This design was run with modified .lib files in place of the original ASAP7 PDK's. Gate delays, capacitances and power were changed (see the excerpt below), so these are not the results of the original ASAP7. The PDK's .lef, .gds and wire RC files are unchanged.

$ cat src/rtl/lcd_timing_gen.sv
// rtl/lcd_timing_gen.sv - parametrised LCD timing generator with run/stop control
module lcd_timing_gen #(
    parameter int H_ACTIVE = 800,
    parameter int H_FP     = 40,
    parameter int H_SYNC   = 48,
    parameter int H_BP     = 40,
    parameter int V_ACTIVE = 480,
    parameter int V_FP     = 13,
    parameter int V_SYNC   = 3,
    parameter int V_BP     = 29,
    parameter int CLK_DIV  = 2,
    parameter int SYNC_LOW = 1,
    parameter int XW       = 10,
    parameter int YW       = 10
) (
    input  logic          Clk,
    input  logic          Reset,
    input  logic          run,
    input  logic          mode_de,
    output logic          pix_ce,
    output logic          DISP_CLK,
    output logic          DEN,
    output logic          HSYNC,
    output logic          VSYNC,
    output logic [XW-1:0] DrawX,
    output logic [YW-1:0] DrawY,
    output logic          line_start,
    output logic          frame_start
);

    localparam int H_TOTAL = H_ACTIVE + H_FP + H_SYNC + H_BP;
    localparam int V_TOTAL = V_ACTIVE + V_FP + V_SYNC + V_BP;
    localparam int DW      = $clog2(CLK_DIV);

    localparam logic [DW-1:0] DIV_LAST = DW'(CLK_DIV - 1);
    localparam logic [DW-1:0] DIV_HALF = DW'(CLK_DIV / 2);

    localparam logic [XW-1:0] H_LAST = XW'(H_TOTAL - 1);
    localparam logic [YW-1:0] V_LAST = YW'(V_TOTAL - 1);

    // One extra bit so region bounds equal to 2**XW / 2**YW still compare correctly
    localparam logic [XW:0] H_ACT  = (XW+1)'(H_ACTIVE);
    localparam logic [XW:0] HS_BEG = (XW+1)'(H_ACTIVE + H_FP);
    localparam logic [XW:0] HS_END = (XW+1)'(H_ACTIVE + H_FP + H_SYNC);
    localparam logic [YW:0] V_ACT  = (YW+1)'(V_ACTIVE);
    localparam logic [YW:0] VS_BEG = (YW+1)'(V_ACTIVE + V_FP);
    localparam logic [YW:0] VS_END = (YW+1)'(V_ACTIVE + V_FP + V_SYNC);

    localparam logic SYNC_OFF = (SYNC_LOW != 0);

    typedef enum logic [1:0] {
        S_IDLE     = 2'd0,
        S_RUN      = 2'd1,
        S_STOPPING = 2'd2
    } state_t;

    state_t          state;
    state_t          state_n;
    logic [DW-1:0]   div_cnt;
    logic [DW-1:0]   div_n;
    logic            tick;
    logic [XW-1:0]   hcnt;
    logic [XW-1:0]   hcnt_n;
    logic [YW-1:0]   vcnt;
    logic [YW-1:0]   vcnt_n;
    logic            last_px;
    logic            active_n;
    logic            ls_n;
    logic            fs_n;
    logic            mode_q;
    logic            mode_eff;
    logic            den_n;
    logic            hs_on;
    logic            vs_on;

    always_comb begin
        tick  = (div_cnt == DIV_LAST);
        div_n = tick ? '0 : div_cnt + 1'b1;
    end

    assign last_px = (hcnt == H_LAST) && (vcnt == V_LAST);

    always_ff @(posedge Clk) begin
        if (Reset) begin
            state <= S_IDLE;
        end else begin
            state <= state_n;
        end
    end

    // IDLE leaves only on a pixel strobe so the first RUN pixel is a full (0,0) period
    always_comb begin
        state_n = state;
        case (state)
            S_IDLE: begin
                if (run && tick) begin
                    state_n = S_RUN;
                end
            end
            S_RUN: begin
                if (!run) begin
                    state_n = (tick && last_px) ? S_IDLE : S_STOPPING;
                end
            end
            S_STOPPING: begin
                if (run) begin
                    state_n = S_RUN;
                end else if (tick && last_px) begin
                    state_n = S_IDLE;
                end
            end
            default: state_n = S_IDLE;
        endcase
    end

    always_comb begin
        hcnt_n = hcnt;
        vcnt_n = vcnt;
        if (state_n == S_IDLE) begin
            hcnt_n = '0;
            vcnt_n = '0;
        end else if (tick && (state != S_IDLE)) begin
            if (hcnt == H_LAST) begin
                hcnt_n = '0;
                vcnt_n = (vcnt == V_LAST) ? '0 : vcnt + 1'b1;
            end else begin
                hcnt_n = hcnt + 1'b1;
            end
        end
    end

    // Everything below describes the position the counters are about to load
    always_comb begin
        active_n = tick && (state_n != S_IDLE);
        ls_n     = active_n && (hcnt_n == '0);
        fs_n     = ls_n && (vcnt_n == '0);
        mode_eff = fs_n ? mode_de : mode_q;
        den_n    = (state_n != S_IDLE) && ({1'b0, hcnt_n} < H_ACT) && ({1'b0, vcnt_n} < V_ACT);
        hs_on    = (state_n != S_IDLE) && !mode_eff
                   && ({1'b0, hcnt_n} >= HS_BEG) && ({1'b0, hcnt_n} < HS_END);
        vs_on    = (state_n != S_IDLE) && !mode_eff
                   && ({1'b0, vcnt_n} >= VS_BEG) && ({1'b0, vcnt_n} < VS_END);
    end

    always_ff @(posedge Clk) begin
        if (Reset) begin
            div_cnt     <= '0;
            hcnt        <= '0;
            vcnt        <= '0;
            mode_q      <= 1'b0;
            pix_ce      <= 1'b0;
            DISP_CLK    <= 1'b0;
            DEN         <= 1'b0;
            HSYNC       <= SYNC_OFF;
            VSYNC       <= SYNC_OFF;
            DrawX       <= '0;
            DrawY       <= '0;
            line_start  <= 1'b0;
            frame_start <= 1'b0;
        end else begin
            div_cnt     <= div_n;
            hcnt        <= hcnt_n;
            vcnt        <= vcnt_n;
            pix_ce      <= (div_n == DIV_LAST);
            DISP_CLK    <= (div_n >= DIV_HALF);
            line_start  <= ls_n;
            frame_start <= fs_n;
            if (fs_n) begin
                mode_q <= mode_de;
            end
            if (tick) begin
                DEN   <= den_n;
                HSYNC <= hs_on ^ SYNC_OFF;
                VSYNC <= vs_on ^ SYNC_OFF;
                DrawX <= den_n ? hcnt_n : '0;
                DrawY <= den_n ? vcnt_n : '0;
            end
        end
    end

endmodule

$ cat config.mk
export PLATFORM = asap7
export DESIGN_NAME = lcd_timing_gen
export DESIGN_NICKNAME = d
export VERILOG_FILES = /design/src/rtl/lcd_timing_gen.sv
export SDC_FILE = /design/constraint.sdc
export NUM_CORES = 1
export LEC_CHECK = 0
export BUFFER_PORTS_ARGS = -buffer_cell BUFx2_ASAP7_75t_R
export CORE_ASPECT_RATIO = 1.25
export CORE_MARGIN = 2
export CORE_UTILIZATION = 35
export CORNER = WC
export CTS_CLUSTER_DIAMETER = 5
export DETAILED_ROUTE_END_ITERATION = 10
export PLACE_DENSITY = 0.6
export SLEW_MARGIN = 20
export SYNTH_ARGS = -nofsm -noshare
export SYNTH_HDL_FRONTEND = slang
export SYNTH_SLANG_ARGS = --single-unit
export WC_NLDM_LIB_FILES = /design/modified/asap7sc7p5t_AO_RVT_SS_nldm_211120.lib /design/modified/asap7sc7p5t_INVBUF_RVT_SS_nldm_220122.lib /design/modified/asap7sc7p5t_OA_RVT_SS_nldm_211120.lib /design/modified/asap7sc7p5t_SIMPLE_RVT_SS_nldm_211120.lib /design/modified/asap7sc7p5t_SEQ_RVT_SS_nldm_220123.lib
$ cat constraint.sdc
# times in ps, capacitances in fF
create_clock -name Clk -period 722 [get_ports Clk]
set_input_delay 144.4 -clock Clk [delete_from_list [all_inputs] [get_ports Clk]]
set_output_delay 144.4 -clock Clk [all_outputs]
set_load 1 [all_outputs]
$ cat asap7_excerpts/config.mk
# Excerpt of asap7/config.mk
# The design's config.mk overrides what is set with ?=.
export DONT_USE_CELLS          = *x1p*_ASAP7* *xp*_ASAP7*
export DONT_USE_CELLS          += SDF* ICG*
export PLACE_DENSITY ?= 0.60
export MIN_ROUTING_LAYER       ?= M2
export MIN_CLK_ROUTING_LAYER   ?= M4
export MAX_ROUTING_LAYER       ?= M7
$ cat asap7_excerpts/tech.lef
# Excerpt of asap7/lef/asap7_tech_1x_201209.lef
LAYER M2
  TYPE ROUTING ;
  DIRECTION HORIZONTAL ;
  WIDTH 0.018 ;
  PITCH 0.045 0.036 ;
END M2
LAYER M3
  TYPE ROUTING ;
  DIRECTION VERTICAL ;
  PITCH 0.036 ;
  WIDTH 0.018 ;
END M3
LAYER M4
  TYPE ROUTING ;
  DIRECTION HORIZONTAL ;
  PITCH 0.048 ;
  WIDTH 0.024 ;
END M4
LAYER M5
  TYPE ROUTING ;
  DIRECTION VERTICAL ;
  PITCH 0.048 ;
  WIDTH 0.024 ;
END M5
LAYER M6
  TYPE ROUTING ;
  DIRECTION HORIZONTAL ;
  PITCH 0.064 ;
  WIDTH 0.032 ;
END M6
LAYER M7
  TYPE ROUTING ;
  DIRECTION VERTICAL ;
  PITCH 0.064 ;
  WIDTH 0.032 ;
  TYPE ROUTING ;
  DIRECTION VERTICAL ;
END M7
# Excerpt of asap7/lef/asap7sc7p5t_28_R_1x_220121a.lef
SITE asap7sc7p5t
  CLASS CORE ;
  SIZE 0.054 BY 0.270 ;
END asap7sc7p5t
$ cat asap7_excerpts/setRC.tcl
# Excerpt of asap7/setRC.tcl
# kohm/um and fF/um, for estimates until the routed wires are extracted.
set_layer_rc -layer M2 -resistance 4.62311E-02 -capacitance 1.84542E-01
set_layer_rc -layer M3 -resistance 3.63251E-02 -capacitance 1.53955E-01
set_layer_rc -layer M4 -resistance 2.03083E-02 -capacitance 1.89434E-01
set_layer_rc -layer M5 -resistance 1.93005E-02 -capacitance 1.71593E-01
set_layer_rc -layer M6 -resistance 1.18619E-02 -capacitance 1.76146E-01
set_layer_rc -layer M7 -resistance 1.25311E-02 -capacitance 1.47030E-01
set_wire_rc -signal -resistance 3.23151E-02 -capacitance 1.73323E-01
set_wire_rc -clock -resistance 5.13971E-02 -capacitance 1.44549E-01
$ cat asap7_excerpts/modified/cells.lib
/* modified .lib (not the original values) */
/* Excerpt of the modified library that the flow read. Cells: for some kinds of gate, the type with
   the most instances after synthesis of run 1. It also covers part of the worst setup path after
   synthesis of run 1. Delay tables are given for some arcs of that path, cut to the rows and
   columns near its slews and loads. Where several tables fit an arc's edges, the slowest sets its
   delay; tables that set no delay on this path are left out. Further tables are examples, with
   their first few index points only. All files have the units and conditions of the first.
   Everything else is left out. */
/* /design/modified/asap7sc7p5t_AO_RVT_SS_nldm_211120.lib (modified) */
library (asap7sc7p5t_AO_RVT_SS_nldm_211120) {
  delay_model : table_lookup;
  capacitive_load_unit (1,ff);
  leakage_power_unit : "1pW";
  time_unit : "1ps";
  voltage_unit : "1V";
  nom_voltage : 0.63;
  lu_table_template (delay_template_7x7_x1) {
    variable_1 : input_net_transition;
    variable_2 : total_output_net_capacitance;
  }
  cell (AO21x1_ASAP7_75t_R) {
    area : 0.08748;
    leakage_power () {
      value : 1515.79;
    }
    pin (Y) {
      direction : output;
      function : "(A1 * A2) + (B)";
      timing () {
        related_pin : "B";
        timing_sense : positive_unate;
        timing_type : combinational;
        when : "(!A1 * A2)";
        cell_fall (delay_template_7x7_x1) {
          index_1 ("20, 40");
          index_2 ("0.72, 1.44");
          values ( \
            "21.2894, 24.1156", \
            "24.1605, 26.9882" \
          );
        }
      }
    }
    pin (A1) {
      direction : input;
      capacitance : 0.550521;
    }
    pin (A2) {
      direction : input;
      capacitance : 0.56523;
    }
    pin (B) {
      direction : input;
      capacitance : 0.566181;
    }
  }
}
/* /design/modified/asap7sc7p5t_INVBUF_RVT_SS_nldm_220122.lib (modified) */
library (asap7sc7p5t_INVBUF_RVT_SS_nldm_211120) {
  lu_table_template (delay_template_7x7_x1) {
    variable_1 : input_net_transition;
    variable_2 : total_output_net_capacitance;
  }
  cell (BUFx2_ASAP7_75t_R) {
    area : 0.0729;
    leakage_power () {
      value : 2319.66;
    }
    pin (Y) {
      direction : output;
      function : "A";
      timing () {
        related_pin : "A";
        timing_sense : positive_unate;
        timing_type : combinational;
        cell_fall (delay_template_7x7_x1) {
          index_1 ("5, 10, 20, 40");
          index_2 ("5.76, 11.52");
          values ( \
            "38.6274, 52.5107", \
            "40.2098, 54.1071", \
            "43.6869, 57.6088", \
            "50.4137, 64.1913" \
          );
        }
      }
    }
    pin (A) {
      direction : input;
      capacitance : 0.450785;
    }
  }
  cell (INVx1_ASAP7_75t_R) {
    area : 0.04374;
    leakage_power () {
      value : 678.872;
    }
    pin (Y) {
      direction : output;
      function : "!A";
      timing () {
        related_pin : "A";
        timing_sense : negative_unate;
        timing_type : combinational;
        cell_rise (delay_template_7x7_x1) {
          index_1 ("5, 10");
          index_2 ("0.72, 1.44, 2.88");
          values ( \
            "5.46482, 8.04282, 13.1333", \
            "6.43803, 9.03381, 14.1301" \
          );
        }
      }
    }
    pin (A) {
      direction : input;
      capacitance : 0.509314;
    }
  }
}
/* /design/modified/asap7sc7p5t_OA_RVT_SS_nldm_211120.lib (modified) */
library (asap7sc7p5t_OA_RVT_SS_nldm_211120) {
  lu_table_template (delay_template_7x7_x1) {
    variable_1 : input_net_transition;
    variable_2 : total_output_net_capacitance;
  }
  power_lut_template (power_template_7x7_x1) {
    variable_1 : input_transition_time;
    variable_2 : total_output_net_capacitance;
  }
  cell (OAI22x1_ASAP7_75t_R) {
    area : 0.1458;
    leakage_power () {
      value : 1806.85;
    }
    pin (Y) {
      direction : output;
      function : "(!A1 * !A2) + (!B1 * !B2)";
      timing () {
        related_pin : "B2";
        timing_sense : negative_unate;
        timing_type : combinational;
        when : "(A1 * A2 * !B1)";
        cell_rise (delay_template_7x7_x1) {
          index_1 ("5, 10, 20");
          index_2 ("0.72, 1.44");
          values ( \
            "17.6772, 22.3749", \
            "18.9897, 23.6786", \
            "21.9911, 26.6105" \
          );
        }
      }
      internal_power () {
        related_pin : "B2";
        when : "(!A1 * A2 * !B1)";
        rise_power (power_template_7x7_x1) {
          index_1 ("5, 10");
          index_2 ("0.72, 1.44, 2.88");
          values ( \
            "0.275646, 0.27652, 0.277298", \
            "0.272285, 0.272732, 0.274626" \
          );
        }
      }
    }
    pin (A1) {
      direction : input;
      capacitance : 0.887736;
    }
    pin (A2) {
      direction : input;
      capacitance : 1.01231;
    }
    pin (B1) {
      direction : input;
      capacitance : 0.810157;
    }
    pin (B2) {
      direction : input;
      capacitance : 0.934623;
    }
  }
}
/* /design/modified/asap7sc7p5t_SIMPLE_RVT_SS_nldm_211120.lib (modified) */
library (asap7sc7p5t_SIMPLE_RVT_SS_nldm_211120) {
  lu_table_template (delay_template_7x7_x1) {
    variable_1 : input_net_transition;
    variable_2 : total_output_net_capacitance;
  }
  power_lut_template (power_template_7x7_x1) {
    variable_1 : input_transition_time;
    variable_2 : total_output_net_capacitance;
  }
  cell (AND3x1_ASAP7_75t_R) {
    area : 0.08748;
    leakage_power () {
      value : 1990.3;
    }
    pin (Y) {
      direction : output;
      function : "(A * B * C)";
      timing () {
        related_pin : "A";
        timing_sense : positive_unate;
        timing_type : combinational;
        cell_rise (delay_template_7x7_x1) {
          index_1 ("5, 10");
          index_2 ("0.72, 1.44, 2.88");
          values ( \
            "21.6832, 25.6277, 32.4708", \
            "22.5017, 26.4229, 33.2856" \
          );
        }
      }
    }
    pin (A) {
      direction : input;
      capacitance : 0.609021;
    }
    pin (B) {
      direction : input;
      capacitance : 0.567358;
    }
    pin (C) {
      direction : input;
      capacitance : 0.566481;
    }
  }
  cell (NAND2x1_ASAP7_75t_R) {
    area : 0.08748;
    leakage_power () {
      value : 815.92;
    }
    pin (Y) {
      direction : output;
      function : "(!A) + (!B)";
      timing () {
        related_pin : "A";
        timing_sense : negative_unate;
        timing_type : combinational;
        cell_rise (delay_template_7x7_x1) {
          index_1 ("5, 10");
          index_2 ("0.72, 1.44");
          values ( \
            "11.0202, 14.5146", \
            "12.2307, 15.7551" \
          );
        }
      }
    }
    pin (A) {
      direction : input;
      capacitance : 0.980393;
    }
    pin (B) {
      direction : input;
      capacitance : 0.979911;
    }
  }
  cell (NOR2x1_ASAP7_75t_R) {
    area : 0.08748;
    leakage_power () {
      value : 1311.95;
    }
    pin (Y) {
      direction : output;
      function : "(!A * !B)";
      internal_power () {
        related_pin : "B";
        rise_power (power_template_7x7_x1) {
          index_1 ("5, 10, 20");
          index_2 ("0.72, 1.44");
          values ( \
            "0.288291, 0.292487", \
            "0.280562, 0.285595", \
            "0.274326, 0.278421" \
          );
        }
      }
    }
    pin (A) {
      direction : input;
      capacitance : 1.08124;
    }
    pin (B) {
      direction : input;
      capacitance : 1.099;
    }
  }
  cell (NOR3x1_ASAP7_75t_R) {
    area : 0.16038;
    pin (Y) {
      direction : output;
      function : "(!A * !B * !C)";
      timing () {
        related_pin : "C";
        timing_sense : negative_unate;
        timing_type : combinational;
        cell_fall (delay_template_7x7_x1) {
          index_1 ("20, 40");
          index_2 ("0.72, 1.44");
          values ( \
            "17.9582, 21.1976", \
            "24.2882, 27.7008" \
          );
        }
      }
    }
    pin (A) {
      direction : input;
      capacitance : 1.42215;
    }
    pin (B) {
      direction : input;
      capacitance : 1.37856;
    }
    pin (C) {
      direction : input;
      capacitance : 1.32667;
    }
  }
  cell (OR3x1_ASAP7_75t_R) {
    area : 0.08748;
    leakage_power () {
      value : 1646.38;
    }
    pin (Y) {
      direction : output;
      function : "(A) + (B) + (C)";
      timing () {
        related_pin : "C";
        timing_sense : positive_unate;
        timing_type : combinational;
        cell_rise (delay_template_7x7_x1) {
          index_1 ("10, 20");
          index_2 ("0.72, 1.44, 2.88, 5.76");
          values ( \
            "20.762, 25.3689, 34.1954, 51.4761", \
            "24.0326, 28.6335, 37.4604, 54.762" \
          );
        }
      }
    }
    pin (A) {
      direction : input;
      capacitance : 0.549179;
    }
    pin (B) {
      direction : input;
      capacitance : 0.510903;
    }
    pin (C) {
      direction : input;
      capacitance : 0.511424;
    }
  }
  cell (TIELOx1_ASAP7_75t_R) {
    area : 0.04374;
    leakage_power () {
      value : 1.1798;
    }
    pin (L) {
      direction : output;
      function : "0";
    }
  }
  cell (XNOR2x2_ASAP7_75t_R) {
    area : 0.16038;
    leakage_power () {
      value : 3935.95;
    }
    pin (Y) {
      direction : output;
      function : "(A * B) + (!A * !B)";
      timing () {
        related_pin : "B";
        timing_sense : negative_unate;
        timing_type : combinational;
        when : "!A";
        cell_rise (delay_template_7x7_x1) {
          index_1 ("5, 10, 20");
          index_2 ("1.44, 2.88, 5.76");
          values ( \
            "37.9015, 42.5597, 51.1328", \
            "38.9985, 43.6598, 52.224", \
            "41.635, 46.2892, 54.8738" \
          );
        }
      }
    }
    pin (A) {
      direction : input;
      capacitance : 0.703709;
    }
    pin (B) {
      direction : input;
      capacitance : 0.669857;
    }
  }
}
/* /design/modified/asap7sc7p5t_SEQ_RVT_SS_nldm_220123.lib (modified) */
library (asap7sc7p5t_SEQ_RVT_SS_nldm_220123) {
  lu_table_template (delay_template_7x7) {
    variable_1 : input_net_transition;
    variable_2 : total_output_net_capacitance;
  }
  power_lut_template (passive_power_template_7x1) {
    variable_1 : input_transition_time;
  }
  cell (DFFHQNx1_ASAP7_75t_R) {
    area : 0.2916;
    leakage_power () {
      value : 3557.51;
    }
    pin (QN) {
      direction : output;
      function : "IQN";
      timing () {
        related_pin : "CLK";
        timing_sense : non_unate;
        timing_type : rising_edge;
        cell_fall (delay_template_7x7) {
          index_1 ("5, 10, 20");
          index_2 ("0.72, 1.44, 2.88");
          values ( \
            "37.9188, 42.4883, 49.6812", \
            "38.9159, 43.4831, 50.6831", \
            "40.9062, 45.4734, 52.6682" \
          );
        }
      }
    }
    pin (CLK) {
      direction : input;
      capacitance : 0.384109;
      internal_power () {
        when : "(!D * !QN)";
        fall_power (passive_power_template_7x1) {
          index_1 ("5, 10");
          values ( \
            "0.722083, 0.718718" \
          );
        }
      }
    }
    pin (D) {
      direction : input;
      capacitance : 0.451264;
    }
    ff (IQN,IQNN) {
      clocked_on : "CLK";
      next_state : "!D";
    }
  }
}
# results with the modified .lib
# Yosys cells after proc, flatten, opt, wreduce, memory -nomap -nowiden

Cells that the tools add are included.

$mul: 0
Order comparisons: 7
Bitwise operators: 2
Equal/unequal tests: 4
Add/subtract/negate cells: 3
Reduce and logical (&&, ||, !) cells: 21
Mux-type cells: 17
Div/mod/pow operators: 0
Shifts and indexed selects: 0

Operators with widths:

| operator                                                     | number |
|---|---|
| two-way mux 10 bit                                           | 9 |
| adder 10 x 1 -> 10 bit (second input constant)               | 2 |
| == test 10 bit (second input constant)                       | 2 |
| logical NOT 10 bit                                           | 2 |
| less-than comparator 10 bit (second input constant)          | 2 |
| less-than comparator 10 x 9 -> 1 bit (second input constant) | 2 |
| logical AND 1 bit                                            | 14 |
| >= comparator 10 bit (second input constant)                 | 1 |
| >= comparator 10 x 9 -> 1 bit (second input constant)        | 1 |
| two-way mux 2 bit                                            | 5 |
| case mux 2 bit (3 select lines)                              | 1 |
| logical NOT 2 bit                                            | 2 |
| nonzero test 2 bit                                           | 2 |
| == test 2 x 1 -> 1 bit (second input constant)               | 1 |
| == test 2 bit (second input constant)                        | 1 |
| two-way mux 1 bit                                            | 2 |
| NOT 1 bit                                                    | 2 |
| adder 1 bit (second input constant)                          | 1 |
| >= comparator 1 bit (second input constant)                  | 1 |
| logical NOT 1 bit                                            | 1 |

Memory bits (read-only): 0
Bits in registers: 50
Logic and storage cells: 67
Bits in writable memories: 0
Bits in latches: 0
Output and inout port bits: 27
Memories: 0

# Longest topological paths before layout

Gate-level depths: netlist of run 1.

Depth in word-level cells: 17
Gate-level depth with buffers: 11

# Worst setup path after synthesis of run 1

OpenSTA, ideal clock, no wires.

Kind: reg-to-reg
Start: reg DISP_CLK (netlist name)
End: reg DrawX[6]
Data required time: 705.5 ps
Stages on the path, launching flop included: 12
Clock period less this slack: 525.8 ps
Buffers on the path: 3
Arrival time: 509.3 ps
Setup slack: 196.2 ps
Cells stage by stage: DFFHQNx1 > BUFx2 > AO21x1 > BUFx2 > OR4x2 > OR4x1 > XNOR2x2 > OR3x1 > NOR3x1 > OR4x2 > BUFx12f > OAI22x1

RTL lines:

| item                 | line | source |
|---|---|---|
| end signal, assigned | 175  | `DrawX <= den_n ? hcnt_n : '0;` |
| end, declared        | 25   | `output logic [XW-1:0] DrawX,` |

# Worst setup path in the final report of run 1

Start: reg hcnt[4]
End: reg DrawX[6]

Longest elaborated chain between the ends: 12
Elaborated cells on any way between the ends: 22
Those cells by class: add/sub: 1; order compare: 2; eq/ne: 1; mux: 12; reduce/logical: 6

Ends and longest elaborated chain:

| item                                 | line     | source |
|---|---|---|
| start, declared                      | 62       | `logic [XW-1:0] hcnt;` |
| start signal, assigned               | 162      | `hcnt <= hcnt_n;` |
| == test 10 bit                       | 81, 123  |  |
| logical AND 1 bit                    | 81       | `assign last_px = (hcnt == H_LAST) && (vcnt == V_LAST);` |
| logical AND 1 bit                    | 102, 108 |  |
| two-way mux 2 bit (on tied branches) | 108, 102 |  |
| two-way mux 2 bit (on tied branches) | 106, 101 |  |
| case mux 2 bit (3 select lines)      | 94       | `case (state)` |
| logical NOT 2 bit                    | 119      | `if (state_n == S_IDLE) begin` |
| two-way mux 10 bit                   | 119      |  |
| less-than comparator 10 bit          | 138      | `den_n = (state_n != S_IDLE) && ({1'b0, hcnt_n} < H_ACT) && ({1'b0, vcnt_n} < V_ACT);` |
| logical AND 1 bit (2 in a row)       | 138      |  |
| two-way mux 10 bit *                 | 175      |  |

Every way passes the cells marked *; elsewhere a longest branch is shown, timed or not.
A chain may end at the register's enable or synchronous reset.

# Cells and area after synthesis of run 1, for the excerpt's cell types

Cells by type:

| cell type                     | number | area (µm²) |
|---|---|---|
| DFFHQNx1                      | 48     | 13.997 |
| INVx1                         | 45     | 1.968 |
| NOR2x1                        | 24     | 2.100 |
| OAI22x1                       | 19     | 2.770 |
| AND3x1                        | 13     | 1.137 |
| NAND2x1                       | 13     | 1.137 |
| OR3x1                         | 13     | 1.137 |
| BUFx2                         | 13     | 0.948 |
| XNOR2x2                       | 10     | 1.604 |
| AO21x1                        | 5      | 0.437 |
| NOR3x1                        | 3      | 0.481 |
| TIELOx1                       | 1      | 0.044 |
| types not in the excerpt (27) | 79     | 9.769 |
| total                         | 286    | 37.529 |

# Worst setup path after synthesis of run 1, arc by arc

OpenSTA, ideal clock, no wires.

Kind: reg-to-reg
Launch clock arrival: 0.0 ps

Arc by arc:

| cell type | arc       | edges        | slew at the input (ps) | fanout | output load (fF) | arc delay (ps) | arrival at the output (ps) |
|---|---|---|---|---|---|---|---|
| DFFHQNx1  | CLK -> QN | rise -> fall | 0.0                    | 1      | 0.45             | 35.2           | 35.2 |
| BUFx2     | A -> Y    | fall -> fall | 14.9                   | 9      | 6.49             | 43.7           | 78.9 |
| AO21x1    | B -> Y    | fall -> fall | 37.5                   | 1      | 0.45             | 22.7           | 101.6 |
| BUFx2     | A -> Y    | fall -> fall | 8.0                    | 10     | 5.81             | 39.7           | 141.3 |
| OR4x2     | D -> Y    | fall -> fall | 34.3                   | 6      | 3.34             | 78.9           | 220.2 |
| OR4x1     | D -> Y    | fall -> fall | 35.7                   | 1      | 0.60             | 56.9           | 277.1 |
| XNOR2x2   | B -> Y    | fall -> rise | 19.7                   | 2      | 1.78             | 42.7           | 319.8 |
| OR3x1     | C -> Y    | rise -> rise | 19.7                   | 3      | 2.65             | 36.0           | 355.8 |
| NOR3x1    | C -> Y    | rise -> fall | 39.6                   | 1      | 0.51             | 23.2           | 379.0 |
| OR4x2     | B -> Y    | fall -> fall | 21.4                   | 2      | 3.87             | 75.9           | 454.8 |
| BUFx12f   | A -> Y    | fall -> fall | 38.4                   | 10     | 8.66             | 35.7           | 490.5 |
| OAI22x1   | B2 -> Y   | fall -> rise | 15.3                   | 1      | 0.45             | 18.9           | 509.3 |

Arrival time: 509.3 ps
Data required time: 705.5 ps
Setup slack: 196.2 ps

# results with the modified .lib
==> results of run 1 <==
-- layout make-up --
| cell class | instances | area, µm² | share of cell area, % |
|---|---|---|---|
| tie cells | 1 | 0.0437 | 0.106 |
| repair buffers | 32 | 2.38 | 5.76 |
| clock inverters | 1 | 0.0729 | 0.177 |
| well taps | 84 | 2.45 | 5.94 |
| multi-input cells | 171 | 19.5 | 47.3 |
| flip-flops and latches | 48 | 14.0 | 33.9 |
| inverters | 46 | 2.03 | 4.91 |
| clock buffers | 7 | 0.787 | 1.91 |
-- through the flow --
step / util, % / setup slack [ps] / instance area, µm²
floorplan: - / 196 / 37.5
global placement: 38.8 / 147 / 40.4
detailed placement: 38.8 / 142 / 40.4
CTS: 39.6 / 138 / 41.2
global route: 39.6 / 119 / 41.2
finish: 39.6 / 138 / 41.2
-- registers in the layout (all words and copies together), names as in the netlist --
register / count
frame_start: 1
HSYNC: 1
VSYNC: 1
line_start: 1
mode_q: 1
state: 2
DrawX: 10
hcnt: 10
vcnt: 10
DEN: 1
DrawY: 9
DISP_CLK: 1
-- cells by family after synthesis --
family                 share of synthesized area [%]
buffers and inverters                           10.6
flip-flops                                      37.3
other                                          0.117
XOR/XNOR                                        5.13
AND/OR/NAND/NOR                                 28.9
AO/OA/AOI/OAI                                   17.9
-- layer usage --
layer	routed length, µm	part of all wire, %	GRT usage, %	up-vias
M1	-	-	-	1021
M2	291	39	9.13	1364
M3	380	50	9.55	114
M4	55	7.3	1.34	23
M5	27	3.6	1.45	0
M6	0	0	0	0
M7	0	0	0	-
-- cell usage in the layout (no fill, tap or decap), drive strengths merged, types with 2 or more instances in the layout --
master and instances:
AND2 7, AND3 14, AND4 7, AND5 6
AO21 5, AO22 2, AO31 3, AOI21 3
BUF 39, DFFHQN 48, INV 47, NAND2 13
NOR2 24, NOR3 3, OA21 5, OA22 2
OA31 2, OAI21 3, OAI22 19, OR2 2
OR3 13, OR4 13, OR5 8, XNOR2 10
XOR2 2
-- worst max-delay path, stage by stage (launching register included) --
cell and delay [ps]:
DFFHQNx1 57, OR3x1 53, OR4x2 81, OR5x1 88, OAI21x1 51, OR3x1 48
NOR3x1 26, OR4x2 122, OAI22x1 40
-- power groups by stage --
stage	clock, mW	sequential (mW)	combinational [mW]
after floorplan	0	0.104	0.00802
after detailed placement	0	0.104	0.00809
after CTS	0.0438	0.100	0.00810
after global placement	0	0.104	0.00808
final	0.0426	0.100	0.00800
after global routing	0.0453	0.100	0.00848
-- final timing paths --
path	from	end	slack, ps	cells after the start
setup reg to reg	hcnt[4]	DrawX[6]	138	8
hold reg to reg	DrawX[2]	DrawX[2]	45	1
hold / removal	DrawX[2]	DrawX[2]	45	1
setup / recovery	hcnt[4]	DrawX[6]	138	8
-- synthesized netlist by cell type (all sizes together) --
cell    number
AO211        1
NOR2        24
INV         46
OR3         13
TIELO        1
NAND3        1
OA31         2
AO22         2
OR2          2
AND4         7
XOR2         2
OA21         5
NAND2       13
OR4         13
NOR3         3
AO31         3
OA22         2
OR5          8
OA211        1
AOI22        1
AO21         5
OAI21        3
OAI22       19
BUF         20
AND2         7
AO32         1
DFFHQN      48
AOI21        3
AND3        14
AND5         6
XNOR2       10
==> results_dict.tcl, run 1 <==
set metrics [dict create \
    layout.cells.non_filler 390 \
    postSynthRegisterBits 48 \
    totalPowerFinal_mw 0.151 \
    antenna_cells_inserted 0 \
    crit_required_ps 784 \
    cts_tree "done" \
    yosys-top-cells-area "DFFHQNx1, OAI22x1, NOR2x1" \
    total_switching_power_mw 0.0225 \
    rsz_0062_raised_after_global_routing "no" \
    report.final.slew_viol_count 0 \
    insertion_delay_ps 78 \
    hold_viol_final 0 \
    static-leakage-power_nw 543 \
    maxSlewHeadroom_pct 52.5 \
    clk_path_buf_depth 2 \
    area.growth.synth_to_final_pct 9.91 \
    route.final.wire_length_um 754 \
    layout.filler_cells 529 \
    detail_route.iter0.violations 39 \
    io_buffer_count 29 \
    chipHeight_um 15.6 \
    class_of_the_tightest_hold_or_removal_check "register to register" \
    tritoncts_buffer_count 5 \
    grt_first_pass_wirelength_mm 1.19 \
    cp_data_arrival_time_ps 646 \
    drt.antenna.violating_nets 0 \
    yosysTopAreaCell "DFFHQNx1" \
    dp_hpwl_um 585 \
    post_route_cells_drive_above_1_share_pct 28.1 \
    finalSetupViolCount 0 \
    core_um2 104 \
    dpl.cell_count 382 \
    via_count_of_the_first_global_routing_pass 2333 \
    cts.reportedPaths.clkPinSlew_ps 36 \
    worstSetupPathType "register to register" \
    yosysWarnings 1 \
    post-route-period-util_pct 80.9 \
    layout_min_cycle_time_ps 584 \
    hold_buffers 0 \
    drcViolationCount 0 \
    synth_cells 286 \
    post_synth_num_cell_types 39 \
    max_clock_freq_ghz 1.71 \
    cp-end-kind "register" \
    timing_worst_slew_pin_value_ps 152 \
    initial_core_util_pct 36.1 \
    grt_start_max_net_pins 21 \
    placementRows 42 \
    cap_viol_max_count 0 \
    timing.critical_path.fanout_max 20 \
    clock-sinks 48 \
    die_span_x_um 13.3 \
    cts_setup_buffers 0 \
    startpoint_type "register" \
    routabilityCongestion 0.545 \
    dieArea_um2 207 \
    run_status "finished clean" \
    design.final.nets 309 \
    syn-cell-area_um2 37.5 \
    route.vias.total 2522 \
    post_synth.cell_area_avg_um2 0.131 \
    fin_hold_ws_ps 44.6 \
    htreeDepth 2 \
    switching_power_as_a_share_of_total_power_pct 14.9 \
    drt-pass1-iter-count 3 \
    timing.clock.skew_ps 5.59 \
    clock_tree.root_cell "BUFx4" \
    io_pins 31 \
    setup_total_negative_slack_ps 0 \
    wl_per_cell_um 1.93 \
    gr-total-overflow 0 \
    ir_drop_mv 1.68 \
    power_frac_comb_pct 5.3 \
    mappedNetlistNets 290 \
    p_int_mw 0.128 \
    grt_use_total_pct 4.45 \
    power_frac_seq_pct 66.4 \
    cts_resized 0 \
    ys_seq_area_share_pct 37.3 \
    route.detailed.vias_per_inst 6.47 \
    pwr-share-clk_pct 28.2 \
    p_per_area_nw_per_um2 3660 \
    synthDominantCellAreaShare_pct 37.3 \
]
Power figures use the tool's default switching activity.
==> inputs of run 2 (changes only) <==
Clock period 722 ps to 580 ps, I/O delays scaled along.
# results with the modified .lib
==> run 2 against run 1 <==
Compared with the run above:
- final cell count is 1.5% higher
- routed wire length is 4.1% higher
- maximum frequency is 4.6% higher
- sequential share of layout area is 0.44 points lower
- register-to-register slack worse by 120 ps
- critical endpoint is now DrawY[1]
==> results_dict.tcl, run 2 (synthesized netlist as in run 1, its figures left out) <==
set metrics [dict create \
    regToRegStartpoint "hcnt[3]" \
    gr-total-overflow 0 \
    timing.clock.skew_ps 5.38 \
    post_route_cells_drive_above_1_share_pct 29.2 \
    dp_hpwl_um 602 \
    cp_data_arrival_time_ps 619 \
    cts.reportedPaths.clkPinSlew_ps 36 \
    htreeDepth 2 \
    clk_path_buf_depth 2 \
    insertion_delay_ps 78 \
    drcViolationCount 0 \
    drt.antenna.violating_nets 0 \
    dieArea_um2 207 \
    tritoncts_buffer_count 5 \
    crit_required_ps 641 \
    worst_r2r_endpoint "DrawY[1]" \
    hold_viol_final 0 \
    rsz_0062_raised_after_global_routing "no" \
    grt_start_max_net_pins 21 \
    switching_power_as_a_share_of_total_power_pct 15.1 \
    route.detailed.vias_per_inst 6.54 \
    p_int_mw 0.160 \
    antenna_cells_inserted 0 \
    cp-end-kind "register" \
    layout.cells.non_filler 396 \
    cap_viol_max_count 0 \
    report.final.slew_viol_count 0 \
    route.vias.total 2591 \
    worst-r2r-cell-count 8 \
    class_of_the_tightest_hold_or_removal_check "register to register" \
    grt_first_pass_wirelength_mm 1.21 \
    io_buffer_count 29 \
    core_um2 104 \
    setup_total_negative_slack_ps 0 \
    maxSlewHeadroom_pct 45.3 \
    area.growth.synth_to_final_pct 11.3 \
    critical_path.endpoint "DrawY[1]" \
    ir_drop_mv 2.11 \
    cts_tree "done" \
    grt_use_total_pct 4.47 \
    top_regs "DrawX (10), hcnt (10), vcnt (10)" \
    run_status "finished clean" \
    finalSetupViolCount 0 \
    routabilityCongestion 0.574 \
    die_span_x_um 13.3 \
    clock_tree.root_cell "BUFx4" \
    dpl.cell_count 387 \
    worstSetupPathType "register to register" \
    via_count_of_the_first_global_routing_pass 2370 \
    wl_per_cell_um 1.98 \
    static-leakage-power_nw 556 \
    drt-pass1-iter-count 4 \
    p_per_area_nw_per_um2 4530 \
    route.final.wire_length_um 785 \
    startpoint_of_the_lowest_slack_hold_path "DrawX[1]" \
    timing_worst_slew_pin_value_ps 175 \
    timing.critical_path.fanout_max 10 \
    pwr-share-clk_pct 28.1 \
    io_pins 31 \
    leading_cell_types_in_the_layout_fill_and_taps_excluded "DFFHQNx1, INVx1, BUFx2" \
    post-route-period-util_pct 96.3 \
    clock-sinks 48 \
    cts_resized 0 \
    ff2ff_setup_slack_ps 22 \
    power_frac_seq_pct 65.8 \
    max_clock_freq_ghz 1.79 \
    final_common_cell "DFFHQNx1" \
    chipHeight_um 15.6 \
    placementRows 42 \
    initial_core_util_pct 36.1 \
    power_frac_comb_pct 6.1 \
    total_switching_power_mw 0.0285 \
    design.final.nets 315 \
    critical_path.startpoint "hcnt[3]" \
    startpoint_type "register" \
    detail_route.iter0.violations 51 \
    layout_min_cycle_time_ps 558 \
]
run 2: changes by cell type in the layout (fill, tap and decap cells not counted), sizes merged:
cell	delta
OR4	+1
BUF	+5
run 2: worst max-delay path, stage by stage (launching register included):
cell	delay [ps]
DFFHQNx1	56
OR3x1	53
OR4x2	81
OR5x1	89
OAI21x1	36
OR3x1	42
NOR3x1	29
OR4x1	117
OAI22x1	36
run 2: routing by layer:
layer	up-vias	GRT usage [%]	wire length, µm
M4	22	1.25	63
M2	1391	9.20	289
M3	142	9.61	406
M6	0	0	0
M7	-	0	0
M1	1036	-	-
M5	0	1.49	26
run 2: power groups by stage:
stage          Clock, mW  Sequential [mW]  Combinational (mW)
5_1_grt           0.0561            0.124              0.0121
6_report          0.0531            0.124              0.0116
2_1_floorplan          0            0.129             0.00989
4_1_cts           0.0541            0.124              0.0115
3_3_place_gp           0            0.129              0.0115
3_5_place_dp           0            0.129              0.0115
run 2: area by class of cell:
cell class                      instances  area, µm²
Clock buffer                            7      0.787
Timing Repair Buffer                   37       2.81
Inverter                               46       2.03
Fill cell                             540       62.3
Multi-Input combinational cell        172       19.6
Tap cell                               84       2.45
Sequential cell                        48       14.0
Tie cell                                1     0.0437
Clock inverter                          1     0.0729
run 2: what timing repair did:
item | 4_1_cts | 5_1_grt
setup buffers | 0 | 0
endpoints found under the setup margin | 0 | 11
hold buffers | 0 | 0
run 2: worst min-delay path by stage:
stage          endpoint  slack (ps)  cells past startpoint
5_1_grt        DrawX[1]          46                      1
6_report       DrawX[1]          44                      1
3_5_place_dp   DrawY[0]          45                      1
2_1_floorplan  DrawX[1]          43                      1
4_1_cts        DrawX[1]          45                      1
3_3_place_gp   DrawX[1]          45                      1
run 2: through the flow:
| stage | utilization (%) | instance area, µm² | setup WS, ps | hold slack [ps] | power (mW) |
|---|---|---|---|---|---|
| floorplan | - | 37.5 | 54.2 | 43.4 | 0.139 |
| global route | 40.1 | 41.8 | 2.41 | 46.3 | 0.192 |
| global placement | 39.2 | 40.8 | 27.8 | 44.7 | 0.141 |
| finish | 40.1 | 41.8 | 21.7 | 44.5 | 0.189 |
| CTS | 40.0 | 41.7 | 16.2 | 45.1 | 0.190 |
| detailed placement | 39.2 | 40.8 | 20.9 | 44.9 | 0.141 |
==> inputs of run 3 (changes only) <==
Settings changed: ABC_AREA set to 1.
# results with the modified .lib
==> run 3 against run 2 <==
Compared with the run above:
- via count rose by 8.6%
- critical endpoint is now DEN
- largest cell class unchanged
- clock skew grew 1.3 ps
- critical path type unchanged
- combinational power rose by 16%
- count of clock-buffer cells in the layout unchanged
- die area is 11% higher
- clock power is 6.4% higher
- routed wire length increased by 6.1%
- register-to-register slack better by 110 ps
- worst setup slack improved by 110 ps
- sequential power barely moved
- largest power group unchanged
- non-clock buffer count decreased by 3
==> results_dict.tcl, run 3 <==
set metrics [dict create \
    post_synth.cell_area_avg_um2 0.126 \
    top_regs "DrawX (10), hcnt (10), vcnt (10)" \
    area.growth.synth_to_final_pct 10.5 \
    clock-sinks 48 \
    max_clock_freq_ghz 2.21 \
    gr-total-overflow 0 \
    cts.reportedPaths.clkPinSlew_ps 37 \
    detail_route.iter0.violations 25 \
    cts_resized 0 \
    grt_start_max_net_pins 26 \
    setup_total_negative_slack_ps 0 \
    yosys-top-cells-count "INVx1, AND3x1, DFFHQNx1" \
    hold_viol_final 0 \
    report.final.slew_viol_count 0 \
    grt_first_pass_wirelength_mm 1.35 \
    cap_viol_max_count 0 \
    cts_setup_buffers 0 \
    core_um2 120 \
    wl_per_cell_um 1.81 \
    yosysTopAreaCell "DFFHQNx1" \
    hold_buffers 0 \
    layout_min_cycle_time_ps 452 \
    chipHeight_um 16.4 \
    finalSetupViolCount 0 \
    multi_input_comb_area_um2 24.6 \
    post_synth_num_cell_types 27 \
    seq_cell_area_um2 14.0 \
    layout.filler_cells 581 \
    design.final.nets 372 \
    startpoint_type "register" \
    ir_drop_mv 1.52 \
    insertion_delay_ps 78 \
    dieArea_um2 229 \
    dpl.cell_count 451 \
    synth_cells 344 \
    cts_tree "done" \
    placementRows 45 \
    class_of_the_tightest_hold_or_removal_check "register to register" \
    post_route_cells_drive_above_1_share_pct 27.1 \
    dp_hpwl_um 645 \
    drt.antenna.violating_nets 0 \
    timing.clock.skew_ps 6.63 \
    crit_required_ps 657 \
    drcViolationCount 0 \
    route.vias.total 2814 \
    antenna_cells_inserted 0 \
    yosysWarnings 1 \
    postSynth.asyncResetShare_pct 0 \
    run_status "finished clean" \
    io_buffer_count 29 \
    clock_tree.root_cell "BUFx4" \
    route.detailed.vias_per_inst 6.13 \
    mappedNetlistNets 348 \
    ys_seq_area_share_pct 32.4 \
    rsz_0062_raised_after_global_routing "no" \
    postSynthRegisterBits 48 \
    cp-end-kind "register" \
    drt-pass1-iter-count 2 \
    post-route-period-util_pct 77.9 \
    grt_use_total_pct 4.53 \
    worstSetupPathType "register to register" \
    initial_core_util_pct 36.0 \
    layout.cells.non_filler 459 \
    tritoncts_buffer_count 5 \
    io_pins 31 \
    cp_data_arrival_time_ps 529 \
    final_common_cell "INVx1" \
    timing.critical_path.fanout_max 11 \
    synth_top_flop_cell "DFFHQNx1" \
    syn-cell-area_um2 43.2 \
    route.final.wire_length_um 833 \
    synth.most_common_cell "INVx1" \
    maxSlewHeadroom_pct 47.2 \
    clk_path_buf_depth 2 \
    htreeDepth 2 \
    via_count_of_the_first_global_routing_pass 2735 \
    static-leakage-power_nw 665 \
    p_per_area_nw_per_um2 4080 \
    leading_cell_types_in_the_layout_fill_and_taps_excluded "INVx1, AND3x1, DFFHQNx1" \
    yosys-top-cells-area "DFFHQNx1, AO31x2, AND3x1" \
    routabilityCongestion 0.548 \
    synthDominantCellAreaShare_pct 32.4 \
    die_span_x_um 13.9 \
    timing_worst_slew_pin_value_ps 169 \
]
run 3: cell families (layout without fill, tap and decap cells):
logic type | count (synthesis) | count (layout) | synth area share (%)
AND/OR/NAND/NOR | 149 | 149 | 33.3
buffers and inverters | 81 | 106 | 10.6
AO/OA/AOI/OAI | 59 | 59 | 21.5
flip-flops | 48 | 48 | 32.4
XOR/XNOR | 6 | 6 | 2.23
other | 1 | 1 | 0.101
run 3: report_power, final:
group | total [mW] | switching, mW | internal (mW) | leakage, nW
Clock | 0.0565 | 0.0213 | 0.0352 | 19.3
Combinational | 0.0135 | 0.00881 | 0.00418 | 507
Sequential | 0.124 | 0.000446 | 0.124 | 139
run 3: cell type report:
type	count	share of cell area, %
multi-input cells	214	51.6
flip-flops and latches	48	29.3
inverters	64	5.99
repair buffers	34	5.59
well taps	90	5.50
clock buffers	7	1.80
clock inverters	1	0.153
tie cells	1	0.0916
run 3: path summary, 6_finish.rpt:
kind,startpoint,endpoint,slack (ps),cells past startpoint
setup reg to reg,DISP_CLK,DEN,128,11
hold / removal,DEN,DEN,51,3
setup / recovery,DISP_CLK,DEN,128,11
hold reg to reg,DEN,DEN,51,3
run 3: critical path, stage by stage, from the launching register on:
cell and delay, ps:
DFFHQNx1 63, AOI21x1 51, AND3x1 48, NAND2x1 30
INVx2 21, AOI21x1 12, AOI21x1 18, AND5x1 48
NOR2x1 65, BUFx6f 63, NAND2x1 18, AOI21x1 10
run 3: metal layers:
layer  wire length, µm  vias up  GRT usage (%)
M4                  45       20           1.08
M2                 323     1542           9.39
M5                  23        0           1.19
M6                   0        0              0
M7                   0        -              0
M1                   -     1168              -
M3                 440       84           10.1
run 3: metrics by stage:
stage	utilization, %	power, mW	hold slack, ps	instance area [µm²]	worst slack (ps)
after floorplan	-	0.142	52.9	43.2	197
after global placement	39.0	0.143	51.5	46.8	121
after detailed placement	39.0	0.143	51.9	46.8	114
after CTS	39.8	0.196	51.8	47.7	122
after global routing	39.8	0.199	53.2	47.7	107
final	39.8	0.195	51.1	47.7	128
